`src/rtl/pipe_hazard_ctrl_if.sv`:
```
// pipe_hazard_ctrl_if: hazard sources in, per-stage stall/flush controls and perf counts out.
interface pipe_hazard_ctrl_if;
    logic        icache_stall;
    logic        dcache_stall;
    logic [4:0]  id_rs;
    logic [4:0]  id_rt;
    logic        id_uses_rt;
    logic        id_branch_taken;
    logic        ex_mem_read;
    logic [4:0]  ex_rt;
    logic        ex_mdu_start;
    logic        pc_stall;
    logic        fd_stall;
    logic        fd_flush;
    logic        de_stall;
    logic        de_flush;
    logic        em_stall;
    logic        em_flush;
    logic        mw_stall;
    logic        mdu_busy;
    logic        mdu_done;
    logic [31:0] perf_stall_cnt;
    logic [31:0] perf_flush_cnt;

    modport master (
        output icache_stall, dcache_stall, id_rs, id_rt, id_uses_rt, id_branch_taken,
               ex_mem_read, ex_rt, ex_mdu_start,
        input  pc_stall, fd_stall, fd_flush, de_stall, de_flush, em_stall, em_flush,
               mw_stall, mdu_busy, mdu_done, perf_stall_cnt, perf_flush_cnt
    );

    modport slave (
        input  icache_stall, dcache_stall, id_rs, id_rt, id_uses_rt, id_branch_taken,
               ex_mem_read, ex_rt, ex_mdu_start,
        output pc_stall, fd_stall, fd_flush, de_stall, de_flush, em_stall, em_flush,
               mw_stall, mdu_busy, mdu_done, perf_stall_cnt, perf_flush_cnt
    );
endinterface

```
`src/rtl/pipe_hazard_ctrl.sv`:
```
// pipe_hazard_ctrl: 5-stage pipeline sequencer (cache stall > MDU > load-use > branch flush).
// Define HAZ_PERF_CNT_EN to build the stall/flush performance counters.
module pipe_hazard_ctrl #(
    parameter int MDU_CYCLES = 4,
    parameter int CNT_W      = 4
) (
    input logic               clk,
    input logic               rst,
    pipe_hazard_ctrl_if.slave bus
);
    localparam logic [0:0]       RUN      = 1'b0;
    localparam logic [0:0]       MDU_BUSY = 1'b1;
    localparam logic [CNT_W-1:0] MDU_LOAD = CNT_W'(MDU_CYCLES >= 2 ? MDU_CYCLES - 2 : 0);

    logic [0:0]       state;
    logic [CNT_W-1:0] mdu_cnt;
    logic             cache, mdu_start, mdu_hold, mdu_fin, load_use, front_stall, br_flush;

    always_comb begin
        cache       = bus.icache_stall | bus.dcache_stall;
        mdu_start   = state == RUN && bus.ex_mdu_start;
        mdu_hold    = !cache && ((mdu_start && MDU_CYCLES >= 2) || (state == MDU_BUSY && mdu_cnt != '0));
        mdu_fin     = !cache && ((mdu_start && MDU_CYCLES == 1) || (state == MDU_BUSY && mdu_cnt == '0));
        load_use    = !cache && state == RUN && !bus.ex_mdu_start && bus.ex_mem_read && bus.ex_rt != 5'd0 &&
                      (bus.ex_rt == bus.id_rs || (bus.id_uses_rt && bus.ex_rt == bus.id_rt));
        front_stall = cache | mdu_hold | load_use;
        br_flush    = bus.id_branch_taken && !front_stall;
    end

    // Every control is masked while reset is held, independent of the state flops.
    assign bus.pc_stall = !rst && front_stall;
    assign bus.fd_stall = !rst && front_stall;
    assign bus.fd_flush = !rst && br_flush;
    assign bus.de_stall = !rst && (cache | mdu_hold);
    assign bus.de_flush = !rst && load_use;
    assign bus.em_stall = !rst && cache;
    assign bus.em_flush = !rst && mdu_hold;
    assign bus.mw_stall = !rst && cache;
    assign bus.mdu_busy = !rst && state == MDU_BUSY;
    assign bus.mdu_done = !rst && mdu_fin;

    always_ff @(posedge clk or posedge rst) begin
        if (rst) begin
            state   <= RUN;
            mdu_cnt <= '0;
        end else if (!cache) begin
            if (mdu_start && MDU_CYCLES >= 2) begin
                state   <= MDU_BUSY;
                mdu_cnt <= MDU_LOAD;
            end else if (state == MDU_BUSY) begin
                state   <= mdu_cnt != '0 ? MDU_BUSY : RUN;
                mdu_cnt <= mdu_cnt != '0 ? mdu_cnt - CNT_W'(1) : mdu_cnt;
            end
        end
    end

`ifdef HAZ_PERF_CNT_EN
    logic [31:0] stall_cnt, flush_cnt;

    always_ff @(posedge clk or posedge rst) begin
        if (rst) begin
            stall_cnt <= '0;
            flush_cnt <= '0;
        end else begin
            stall_cnt <= stall_cnt + 32'(front_stall);
            flush_cnt <= flush_cnt + 32'(br_flush);
        end
    end

    assign bus.perf_stall_cnt = stall_cnt;
    assign bus.perf_flush_cnt = flush_cnt;
`else
    assign bus.perf_stall_cnt = 32'h0;
    assign bus.perf_flush_cnt = 32'h0;
`endif
endmodule

```
`src/flat_wrapper.sv`:
```
// flat-port wrapper written by rule: the top's interface ports become plain ports
module pipe_hazard_ctrl_flat 
#(
    parameter int MDU_CYCLES = 4,
    parameter int CNT_W      = 4
)
  (clk, rst, bus_icache_stall, bus_dcache_stall, bus_id_rs, bus_id_rt, bus_id_uses_rt, bus_id_branch_taken, bus_ex_mem_read, bus_ex_rt, bus_ex_mdu_start, bus_pc_stall, bus_fd_stall, bus_fd_flush, bus_de_stall, bus_de_flush, bus_em_stall, bus_em_flush, bus_mw_stall, bus_mdu_busy, bus_mdu_done, bus_perf_stall_cnt, bus_perf_flush_cnt);
  pipe_hazard_ctrl_if bus_i ();
  input logic clk;
  input logic rst;
  input wire logic [$bits(bus_i.icache_stall)-1:0] bus_icache_stall;
  input wire logic [$bits(bus_i.dcache_stall)-1:0] bus_dcache_stall;
  input wire logic [$bits(bus_i.id_rs)-1:0] bus_id_rs;
  input wire logic [$bits(bus_i.id_rt)-1:0] bus_id_rt;
  input wire logic [$bits(bus_i.id_uses_rt)-1:0] bus_id_uses_rt;
  input wire logic [$bits(bus_i.id_branch_taken)-1:0] bus_id_branch_taken;
  input wire logic [$bits(bus_i.ex_mem_read)-1:0] bus_ex_mem_read;
  input wire logic [$bits(bus_i.ex_rt)-1:0] bus_ex_rt;
  input wire logic [$bits(bus_i.ex_mdu_start)-1:0] bus_ex_mdu_start;
  output wire logic [$bits(bus_i.pc_stall)-1:0] bus_pc_stall;
  output wire logic [$bits(bus_i.fd_stall)-1:0] bus_fd_stall;
  output wire logic [$bits(bus_i.fd_flush)-1:0] bus_fd_flush;
  output wire logic [$bits(bus_i.de_stall)-1:0] bus_de_stall;
  output wire logic [$bits(bus_i.de_flush)-1:0] bus_de_flush;
  output wire logic [$bits(bus_i.em_stall)-1:0] bus_em_stall;
  output wire logic [$bits(bus_i.em_flush)-1:0] bus_em_flush;
  output wire logic [$bits(bus_i.mw_stall)-1:0] bus_mw_stall;
  output wire logic [$bits(bus_i.mdu_busy)-1:0] bus_mdu_busy;
  output wire logic [$bits(bus_i.mdu_done)-1:0] bus_mdu_done;
  output wire logic [$bits(bus_i.perf_stall_cnt)-1:0] bus_perf_stall_cnt;
  output wire logic [$bits(bus_i.perf_flush_cnt)-1:0] bus_perf_flush_cnt;
  assign bus_i.icache_stall = bus_icache_stall;
  assign bus_i.dcache_stall = bus_dcache_stall;
  assign bus_i.id_rs = bus_id_rs;
  assign bus_i.id_rt = bus_id_rt;
  assign bus_i.id_uses_rt = bus_id_uses_rt;
  assign bus_i.id_branch_taken = bus_id_branch_taken;
  assign bus_i.ex_mem_read = bus_ex_mem_read;
  assign bus_i.ex_rt = bus_ex_rt;
  assign bus_i.ex_mdu_start = bus_ex_mdu_start;
  assign bus_pc_stall = bus_i.pc_stall;
  assign bus_fd_stall = bus_i.fd_stall;
  assign bus_fd_flush = bus_i.fd_flush;
  assign bus_de_stall = bus_i.de_stall;
  assign bus_de_flush = bus_i.de_flush;
  assign bus_em_stall = bus_i.em_stall;
  assign bus_em_flush = bus_i.em_flush;
  assign bus_mw_stall = bus_i.mw_stall;
  assign bus_mdu_busy = bus_i.mdu_busy;
  assign bus_mdu_done = bus_i.mdu_done;
  assign bus_perf_stall_cnt = bus_i.perf_stall_cnt;
  assign bus_perf_flush_cnt = bus_i.perf_flush_cnt;
  pipe_hazard_ctrl #(.MDU_CYCLES(MDU_CYCLES), .CNT_W(CNT_W)) u_core (.clk(clk), .rst(rst), .bus(bus_i));
endmodule
```
`config.mk`:
```
export PLATFORM = ihp-sg13g2
export DESIGN_NAME = pipe_hazard_ctrl_flat
export DESIGN_NICKNAME = d
export VERILOG_FILES = /design/src/rtl/pipe_hazard_ctrl_if.sv /design/src/rtl/pipe_hazard_ctrl.sv /design/src/flat_wrapper.sv
export SDC_FILE = /design/constraint.sdc
export NUM_CORES = 1
export LEC_CHECK = 0
export BUFFER_PORTS_ARGS = -buffer_cell sg13g2_buf_1
export CELL_PAD_IN_SITES_DETAIL_PLACEMENT = 1
export CELL_PAD_IN_SITES_GLOBAL_PLACEMENT = 2
export CORE_ASPECT_RATIO = 0.5
export CORE_MARGIN = 20
export CORE_UTILIZATION = 17
export DETAILED_ROUTE_END_ITERATION = 7
export PLACE_DENSITY = 0.95
export SLEW_MARGIN = 20
export SYNTH_ARGS = -nofsm -noshare
export SYNTH_HDL_FRONTEND = slang
export SYNTH_SLANG_ARGS = --single-unit
```
`constraint.sdc`:
```
create_clock -name clk -period 1.7 [get_ports clk]
set_input_delay 0.255 -clock clk [delete_from_list [all_inputs] [get_ports clk]]
set_output_delay 0.255 -clock clk [all_outputs]
set_load 0.05 [all_outputs]
```
== Word level (Yosys, flattened, before mapping) ==
Cells that the tools add are included.
Storage, ports and cells
  bits in registers: 5
  input bits: 23
  output and inout port bits: 74
  word-level logic and storage cells: 48
Cells by class
  $add $sub $neg: 1
  equal/unequal tests: 2
  muxes and demuxes: 6
  bitwise operators: 5
  reduce and logical (&&, ||, !) cells: 32
Operator list (count)
  $logic_and 1x1->1: 20
  $mux 4: 3
  $eq 5x5->1: 2
  $reduce_bool 5->1: 1
  $logic_not 1->1: 4
  $logic_not 4->1: 1
  $reduce_bool 2->1: 2
  $reduce_bool 4->1: 1
  $sub 4x1->4 const B: 1
  $mux 1: 3
  $or 1x1->1: 3
  $reduce_and 3->1: 1
  $logic_or 1x1->1: 2
  $not 1->1: 2

== Depth between registers and ports, before layout ==
Gate-level depths: netlist (run 1).
  depth in word-level cells: 11
  gate-level depth with buffers: 6
  gate-level depth less buffers: 5

== Worst setup path after synthesis (run 1) ==
No wires, ideal clock.
  path kind: input to output
  start point: in bus_ex_rt[2]
  end point: out bus_pc_stall
  arrival: 1.368 ns
  data required time: 1.445 ns
  setup slack: 0.077 ns
  stages: 6
  path buffers: 1
  cells stage by stage: xor2_1 > nor4_2 > nand3_1 > a21o_1 > a21oi_1 > buf_1
On the way
  word-level cells in the longest chain between the ends: 6
  elaborated cells between the ends (all ways): 9
  classes of those cells: eq/ne (2); bitwise (1); reduce/logical (6)
Ends and longest elaborated chain
  from (decl): RTL line flat_wrapper.sv:18  | input wire logic [$bits(bus_i.ex_rt)-1:0] bus_ex_rt;
  $eq 5x5->1: RTL line pipe_hazard_ctrl.sv:25  | (bus.ex_rt == bus.id_rs || (bus.id_uses_rt && bus.ex_rt == bus.id_rt));
  $logic_and 1x1->1: RTL line pipe_hazard_ctrl.sv:25
  $logic_or 1x1->1: RTL line pipe_hazard_ctrl.sv:25
  $logic_and 1x1->1 *: RTL line pipe_hazard_ctrl.sv:24  | load_use = !cache && state == RUN && !bus.ex_mdu_start && bus.ex_mem_read && bus.ex_rt != 5'd0 &&
  $or 1x1->1 *: RTL line pipe_hazard_ctrl.sv:26  | front_stall = cache | mdu_hold | load_use;
  $logic_and 1x1->1 *
  to (decl): RTL line flat_wrapper.sv:20  | output wire logic [$bits(bus_i.pc_stall)-1:0] bus_pc_stall;
Every way passes the cells marked *; elsewhere a longest branch is shown, timed or not.

== Worst setup path after layout (run 1) ==
  start point: in bus_ex_rt[1]
  end point: out bus_pc_stall
On the way
  word-level cells in the longest chain between the ends: 6
  elaborated cells between the ends (all ways): 9
  classes of those cells: eq/ne (2); bitwise (1); reduce/logical (6)
Ends and longest elaborated chain
  $eq 5x5->1: RTL line pipe_hazard_ctrl.sv:25
  $logic_and 1x1->1: RTL line pipe_hazard_ctrl.sv:25
  $logic_or 1x1->1: RTL line pipe_hazard_ctrl.sv:25
  $logic_and 1x1->1 *: RTL line pipe_hazard_ctrl.sv:24
  $or 1x1->1 *: RTL line pipe_hazard_ctrl.sv:26
  $logic_and 1x1->1 *: RTL line pipe_hazard_ctrl.sv:31  | assign bus.pc_stall = !rst && front_stall;
Marks and branches as above.

==> impl_metrics.yaml, run 1 <==
critical_path:
  max_stage_delay_ns: 0.23
  r2r-end: "u_core.mdu_cnt[1]"
  cp_max_fo: 3
  rrSetupSlack_ns: 0.79
  path_cells: "buf_1, xor2_1, nor4_2, nand3_1, a21o_1, a21oi_1, buf_1"
  ff2ff_path_depth: 5
  required_ns: 1.44
  cp_common_cell: "buf_1"
  critPathKind: "input port to output port"
  reg2reg_from: "u_core.mdu_cnt[1]"
  cpMaxStageDelayCell: "buf_1"
  end_kind: "output port"
  worstPathArrival_ns: 1.21
  startpoint_type: "input port"
floorplan:
  die_area_um2: 16900
  die_w_um: 165
  nWellTaps: 0
  fp-row-count: 15
  fp.coreArea_um2: 7050
  io_pins: 97
  start_util_pct: 18.8
  die_h_um: 102
sta:
  setup_violations: 0
  fin_crit_ns: 1.47
  worst_pin_slew_ns: 0.242
  setup_slack_ns: 0.230
  finalHoldViolCount: 0
  finalSetupTns_ns: 0
  rsz0062_at_grt: "no"
  finClkSkew_ns: 0.00231
  drv_fanout: 0
  max_freq_ghz: 0.680
  relSlewSlack_pct: 90.3
  drv_slew: 0
  fin_crit_sh_pct: 86.5
cells_and_area:
  antenna_cells: 0
  areaGrowthSynthToFinish_pct: 19.1
  layout-drive-gt1-share_pct: 4.35
  fin_nets: 185
clocking:
  cts_resized: 0
  cts_tree: "built"
  cts-root-buf: "buf_4"
  numCtsBuffers: 3
  clock_latency_ns: 0.16
  cts_buffer_depth: 2
  holdBufCountCts: 0
  cts_sinks: 5
  cts_setup_buffers: 0
  clk_pin_slew_worst_paths_ns: 0.03
  htreeDepth: 1
place:
  dpl_worst_slack_ns: 0.227
  dp_hpwl_um: 4040
  gp_congestion: 0.536
  io_buffers: 32
global_route:
  grt_pass1_wl_um: 6210
  grt_overflow: 0
  grt_max_degree: 9
  antenna_found_initial: 0
  track_usage_pct: 3.44
  grt_pass1_vias: 723
yosys:
  synth_cell_type_count: 24
  syn_inst: 129
  synth_comb_area_leader: "buffers and inverters"
  muxShareOfSynthArea_pct: 0
  synthXorXnorAreaFrac_pct: 11.0
  netlist_area_um2: 1320
  synth_simple_gate_area_share_pct: 23.3
  synth_compound_area_share_pct: 8.23
  yosysSeqAreaShare_pct: 18.5
  synth.avg_cell_area_um2: 10.3
  yosysWarningCount: 1
  postSynthRegisterBits: 5
min_path:
  hold_end: "u_core.mdu_cnt[3]"
  whs_path_depth: 2
  hp-class: "flip-flop to flip-flop"
  min_from: "u_core.mdu_cnt[3]"
pwr:
  p_leak_nw: 326
  ir_drop_mv: 2.41
  fin_total_pwr_mw: 0.562
  power_density_nw_per_um2: 357
drt:
  vias_per_cell: 3.93
  routed_wl_um: 4330
  ant_nets: 0
  dr.pass1.iters: 3
  avgRoutedWirePerCell_um: 26.9
  routed-via-count: 633
  drt_iter0_drc: 44
  drc: 0
run_status:
  status: "finished clean"
flow_run:
  drv_cap: 0
## cell usage in the layout, fill, tap and decap left out, drive strengths merged
| cell type | count |
|---|---|
| a21o | 2 |
| a21oi | 3 |
| a22oi | 1 |
| and2 | 1 |
| and4 | 1 |
| buf | 35 |
| dfrbpq | 5 |
| inv | 5 |
| nand2 | 2 |
| nand2b | 3 |
| nand3 | 4 |
| nand3b | 1 |
| nor2 | 6 |
| nor2b | 4 |
| nor3 | 3 |
| nor4 | 4 |
| o21ai | 5 |
| or2 | 2 |
| tielo | 64 |
| xnor2 | 3 |
| xor2 | 7 |
## synthesized netlist by cell type
master / number / area, um^2
buf_1: 67 / 486
a21oi_1: 3 / 27.2
tielo: 1 / 7.26
dfrbpq_1: 5 / 245
nand3_1: 4 / 36.3
inv_1: 4 / 21.8
or2_1: 2 / 18.1
nand2_1: 2 / 14.5
xor2_1: 7 / 102
nor3_1: 2 / 18.1
nor3_2: 1 / 16.3
and2_1: 1 / 9.07
and4_2: 1 / 16.3
nor4_2: 1 / 21.8
nand3b_1: 1 / 12.7
o21ai_1: 5 / 45.4
a22oi_1: 1 / 10.8
nor4_1: 3 / 32.7
nor2b_1: 4 / 36.3
nand2b_1: 2 / 18.1
nand2b_2: 1 / 14.5
a21o_1: 2 / 25.4
xnor2_1: 3 / 43.5
nor2_1: 6 / 43.5
## final cells by class
class / count / area, um^2
clock buffers: 3 / 43.5
clock inverters: 1 / 5.44
fillers: 575 / 5470
inverters: 4 / 21.8
multi-input cells: 52 / 562
flip-flops and latches: 5 / 245
tie cells: 64 / 464
repair buffers: 32 / 232
## layer usage
layer	wire (um)	vias to the layer above	global-route usage [%]
Metal1	-	351	-
Metal2	2950	282	10.2
Metal3	1380	0	4.16
Metal4	0	0	0
Metal5	0	-	0
## worst max path at each step
stage	end	slack [ns]	startpoint	depth (start not counted)
after detailed placement	bus_fd_stall	0.23	bus_ex_rt[2]	7
after global placement	bus_fd_stall	0.26	bus_ex_rt[1]	7
after floorplan	bus_pc_stall	0.08	bus_ex_rt[2]	6
after CTS	bus_fd_stall	0.23	bus_ex_rt[2]	7
after global routing	bus_fd_stall	0.15	u_core.mdu_cnt[1]	6
final	bus_pc_stall	0.23	bus_ex_rt[1]	7
## kinds of logic (layout without fill, tap and decap cells)
| group | Yosys count | count (layout) |
|---|---|---|
| buf+inv | 71 | 40 |
| simple gates | 31 | 31 |
| compound gates | 11 | 11 |
| xor+xnor | 10 | 10 |
| flops | 5 | 5 |
| other cells | 1 | 64 |
## state kept, by name, summed over array words and instances, names as in the netlist
signal          flops
u_core.mdu_cnt      4
u_core.state        1
## worst max-delay path, delay by kind of cell
| family | cells | cell delay [ns] |
|---|---|---|
| and+or+nand+nor | 2 | 0.25 |
| xor gates and xnor gates | 1 | 0.12 |
| buffers and inverters | 2 | 0.32 |
| AOI/OAI and AO/OA | 2 | 0.27 |
## metrics by stage
step           std cells  utilization (%)  instance area (um^2)  hold slack (ns)
6_report             161             22.3                  1570            0.316
5_1_grt              161             22.3                  1570            0.353
4_1_cts              161             22.3                  1570            0.316
3_5_place_dp         157             21.6                  1530            0.307
3_3_place_gp         157             21.6                  1530            0.294
2_1_floorplan        192                -                  1780            0.271
## power by group
group	switching, mW	internal (mW)	total, mW
registers	0.0214	0.184	0.205
logic	0.213	0.0444	0.258
clock network	0.0331	0.0660	0.0994
Power figures use the tool's default switching activity.
==> run 2: changes to the inputs <==
==> constraint.sdc (replaced) <==
create_clock -name clk -period 1.8 [get_ports clk]
set_input_delay 0.27 -clock clk [delete_from_list [all_inputs] [get_ports clk]]
set_output_delay 0.27 -clock clk [all_outputs]
set_load 0.05 [all_outputs]
==> run 2 against run 1 <==
Effect of this change:
- first-iteration DRC count increased by 2.3%
- cell count unchanged
- largest cell class unchanged
- largest power group unchanged
- utilization is the same
- flip-flop and latch count unchanged
- die area unchanged
- sequential share of layout area stayed put
- hold slack worse by 0.0089 ns
- critical path depth is the same
- critical endpoint is now bus_fd_stall
- count of clock-buffer cells in the layout did not move
- cell area is the same
- non-clock buffer count stayed put
- routed wire length down 0.12%
- highest routed layer is now Metal4
==> impl_metrics.yaml, run 2 (synthesized netlist as in run 1, its figures left out) <==
sta:
  relSlewSlack_pct: 90.5
  max_freq_ghz: 0.666
  worst_pin_slew_ns: 0.239
  finalSetupTns_ns: 0
  drv_fanout: 0
  setup_violations: 0
  fin_crit_sh_pct: 83.4
  fin_crit_ns: 1.50
  finClkSkew_ns: 0.00352
  drv_slew: 0
  finalHoldViolCount: 0
  rsz0062_at_grt: "no"
  worst_hold_slack_ns: 0.307
clocking:
  htreeDepth: 1
  holdBufCountCts: 0
  cts_buffer_depth: 2
  cts_setup_buffers: 0
  clk_pin_slew_worst_paths_ns: 0.03
  cts_tree: "built"
  cts-root-buf: "buf_4"
  clock_latency_ns: 0.16
  cts_sinks: 5
  cts_resized: 0
  numCtsBuffers: 3
critical_path:
  end_kind: "output port"
  worstPathArrival_ns: 1.23
  required_ns: 1.53
  cp_max_fo: 3
  startpoint_type: "input port"
  critPathKind: "input port to output port"
  ff2ff_path_depth: 5
cells_and_area:
  areaGrowthSynthToFinish_pct: 19.1
  n_fill_cell: 577
  layout-drive-gt1-share_pct: 4.35
  fin_util_pct: 22.3
  final_common_cell: "tielo"
  reg_top3: "u_core.mdu_cnt x4, u_core.state x1"
  final_cells: 161
  top_register: "u_core.mdu_cnt"
  antenna_cells: 0
  largest_reg_flops: 4
  fin_nets: 185
  final_cell_mix: "tielo, buf_1, xor2_1, nor2_1"
place:
  dpl.cell_count: 157
  io_buffers: 32
  gp_congestion: 0.536
  dp_hpwl_um: 4040
drt:
  avgRoutedWirePerCell_um: 26.9
  drc: 0
  vias_per_cell: 3.91
  ant_nets: 0
  dr.pass1.iters: 4
  routed-via-count: 630
  drt_iter0_drc: 45
  routed_wl_um: 4330
pwr:
  p_leak_nw: 325
  ir_drop_mv: 3.19
  fin_total_pwr_mw: 0.531
  power_density_nw_per_um2: 337
floorplan:
  fp-row-count: 15
  die_w_um: 165
  die_h_um: 102
  fp.coreArea_um2: 7050
  nWellTaps: 0
  io_pins: 97
  die_area_um2: 16900
  start_util_pct: 18.8
global_route:
  grt_overflow: 0
  track_usage_pct: 3.44
  grt_max_degree: 9
  grt_pass1_vias: 698
  grt_pass1_wl_um: 6130
  antenna_found_initial: 0
min_path:
  whs_path_depth: 2
  hp-class: "flip-flop to flip-flop"
flow_run:
  drv_cap: 0
run_status:
  status: "finished clean"
==> run 2: cell counts in the layout (fill, tap and decap cells not counted) <==
No cell type changed its count.
==> run 2: worst paths after layout <==
path | endpoint | slack (ns) | start
setup / recovery | bus_fd_stall | 0.30 | bus_ex_rt[2]
min in group asynchronous | u_core.mdu_cnt[1] | 0.52 | rst
hold / removal | u_core.mdu_cnt[3] | 0.31 | u_core.mdu_cnt[3]
max in group asynchronous | u_core.mdu_cnt[0] | 1.26 | rst
setup reg to reg | u_core.mdu_cnt[1] | 0.90 | u_core.mdu_cnt[1]
hold reg to reg | u_core.mdu_cnt[3] | 0.31 | u_core.mdu_cnt[3]
==> run 2: cell type report <==
cell class / instances / area (um^2) / share of cell area [%]
multi-input cells: 52 / 562 / 35.7
clock buffers: 3 / 43.5 / 2.76
clock inverters: 1 / 5.44 / 0.346
flip-flops and latches: 5 / 245 / 15.6
tie cells: 64 / 464 / 29.5
inverters: 4 / 21.8 / 1.38
repair buffers: 32 / 232 / 14.7
==> run 2: critical path, cell delays in order <==
cell and delay [ns]:
buf_1 0.09, xor2_1 0.12, nor4_2 0.14, nand3_1 0.10
a21o_1 0.17, a21oi_1 0.11, buf_1 0.23
==> run 2: where the power goes <==
group	switching, mW	internal (mW)
Clock	0.0318	0.0623
Combinational	0.201	0.0420
Sequential	0.0193	0.174
Total	0.252	0.278
==> run 2: metal layers <==
layer | vias to the layer above | global-route usage [%] | routed length (um)
Metal2 | 275 | 10.4 | 3000
Metal4 | 0 | 0 | 18
Metal5 | - | 0 | 0
Metal1 | 351 | - | -
Metal3 | 4 | 4.03 | 1300
==> run 2: stage by stage <==
step	worst slack, ns	cell area, um^2
3_5_place_dp	0.296	1530
4_1_cts	0.295	1570
6_report	0.299	1570
5_1_grt	0.230	1570
2_1_floorplan	0.147	1780
3_3_place_gp	0.330	1530
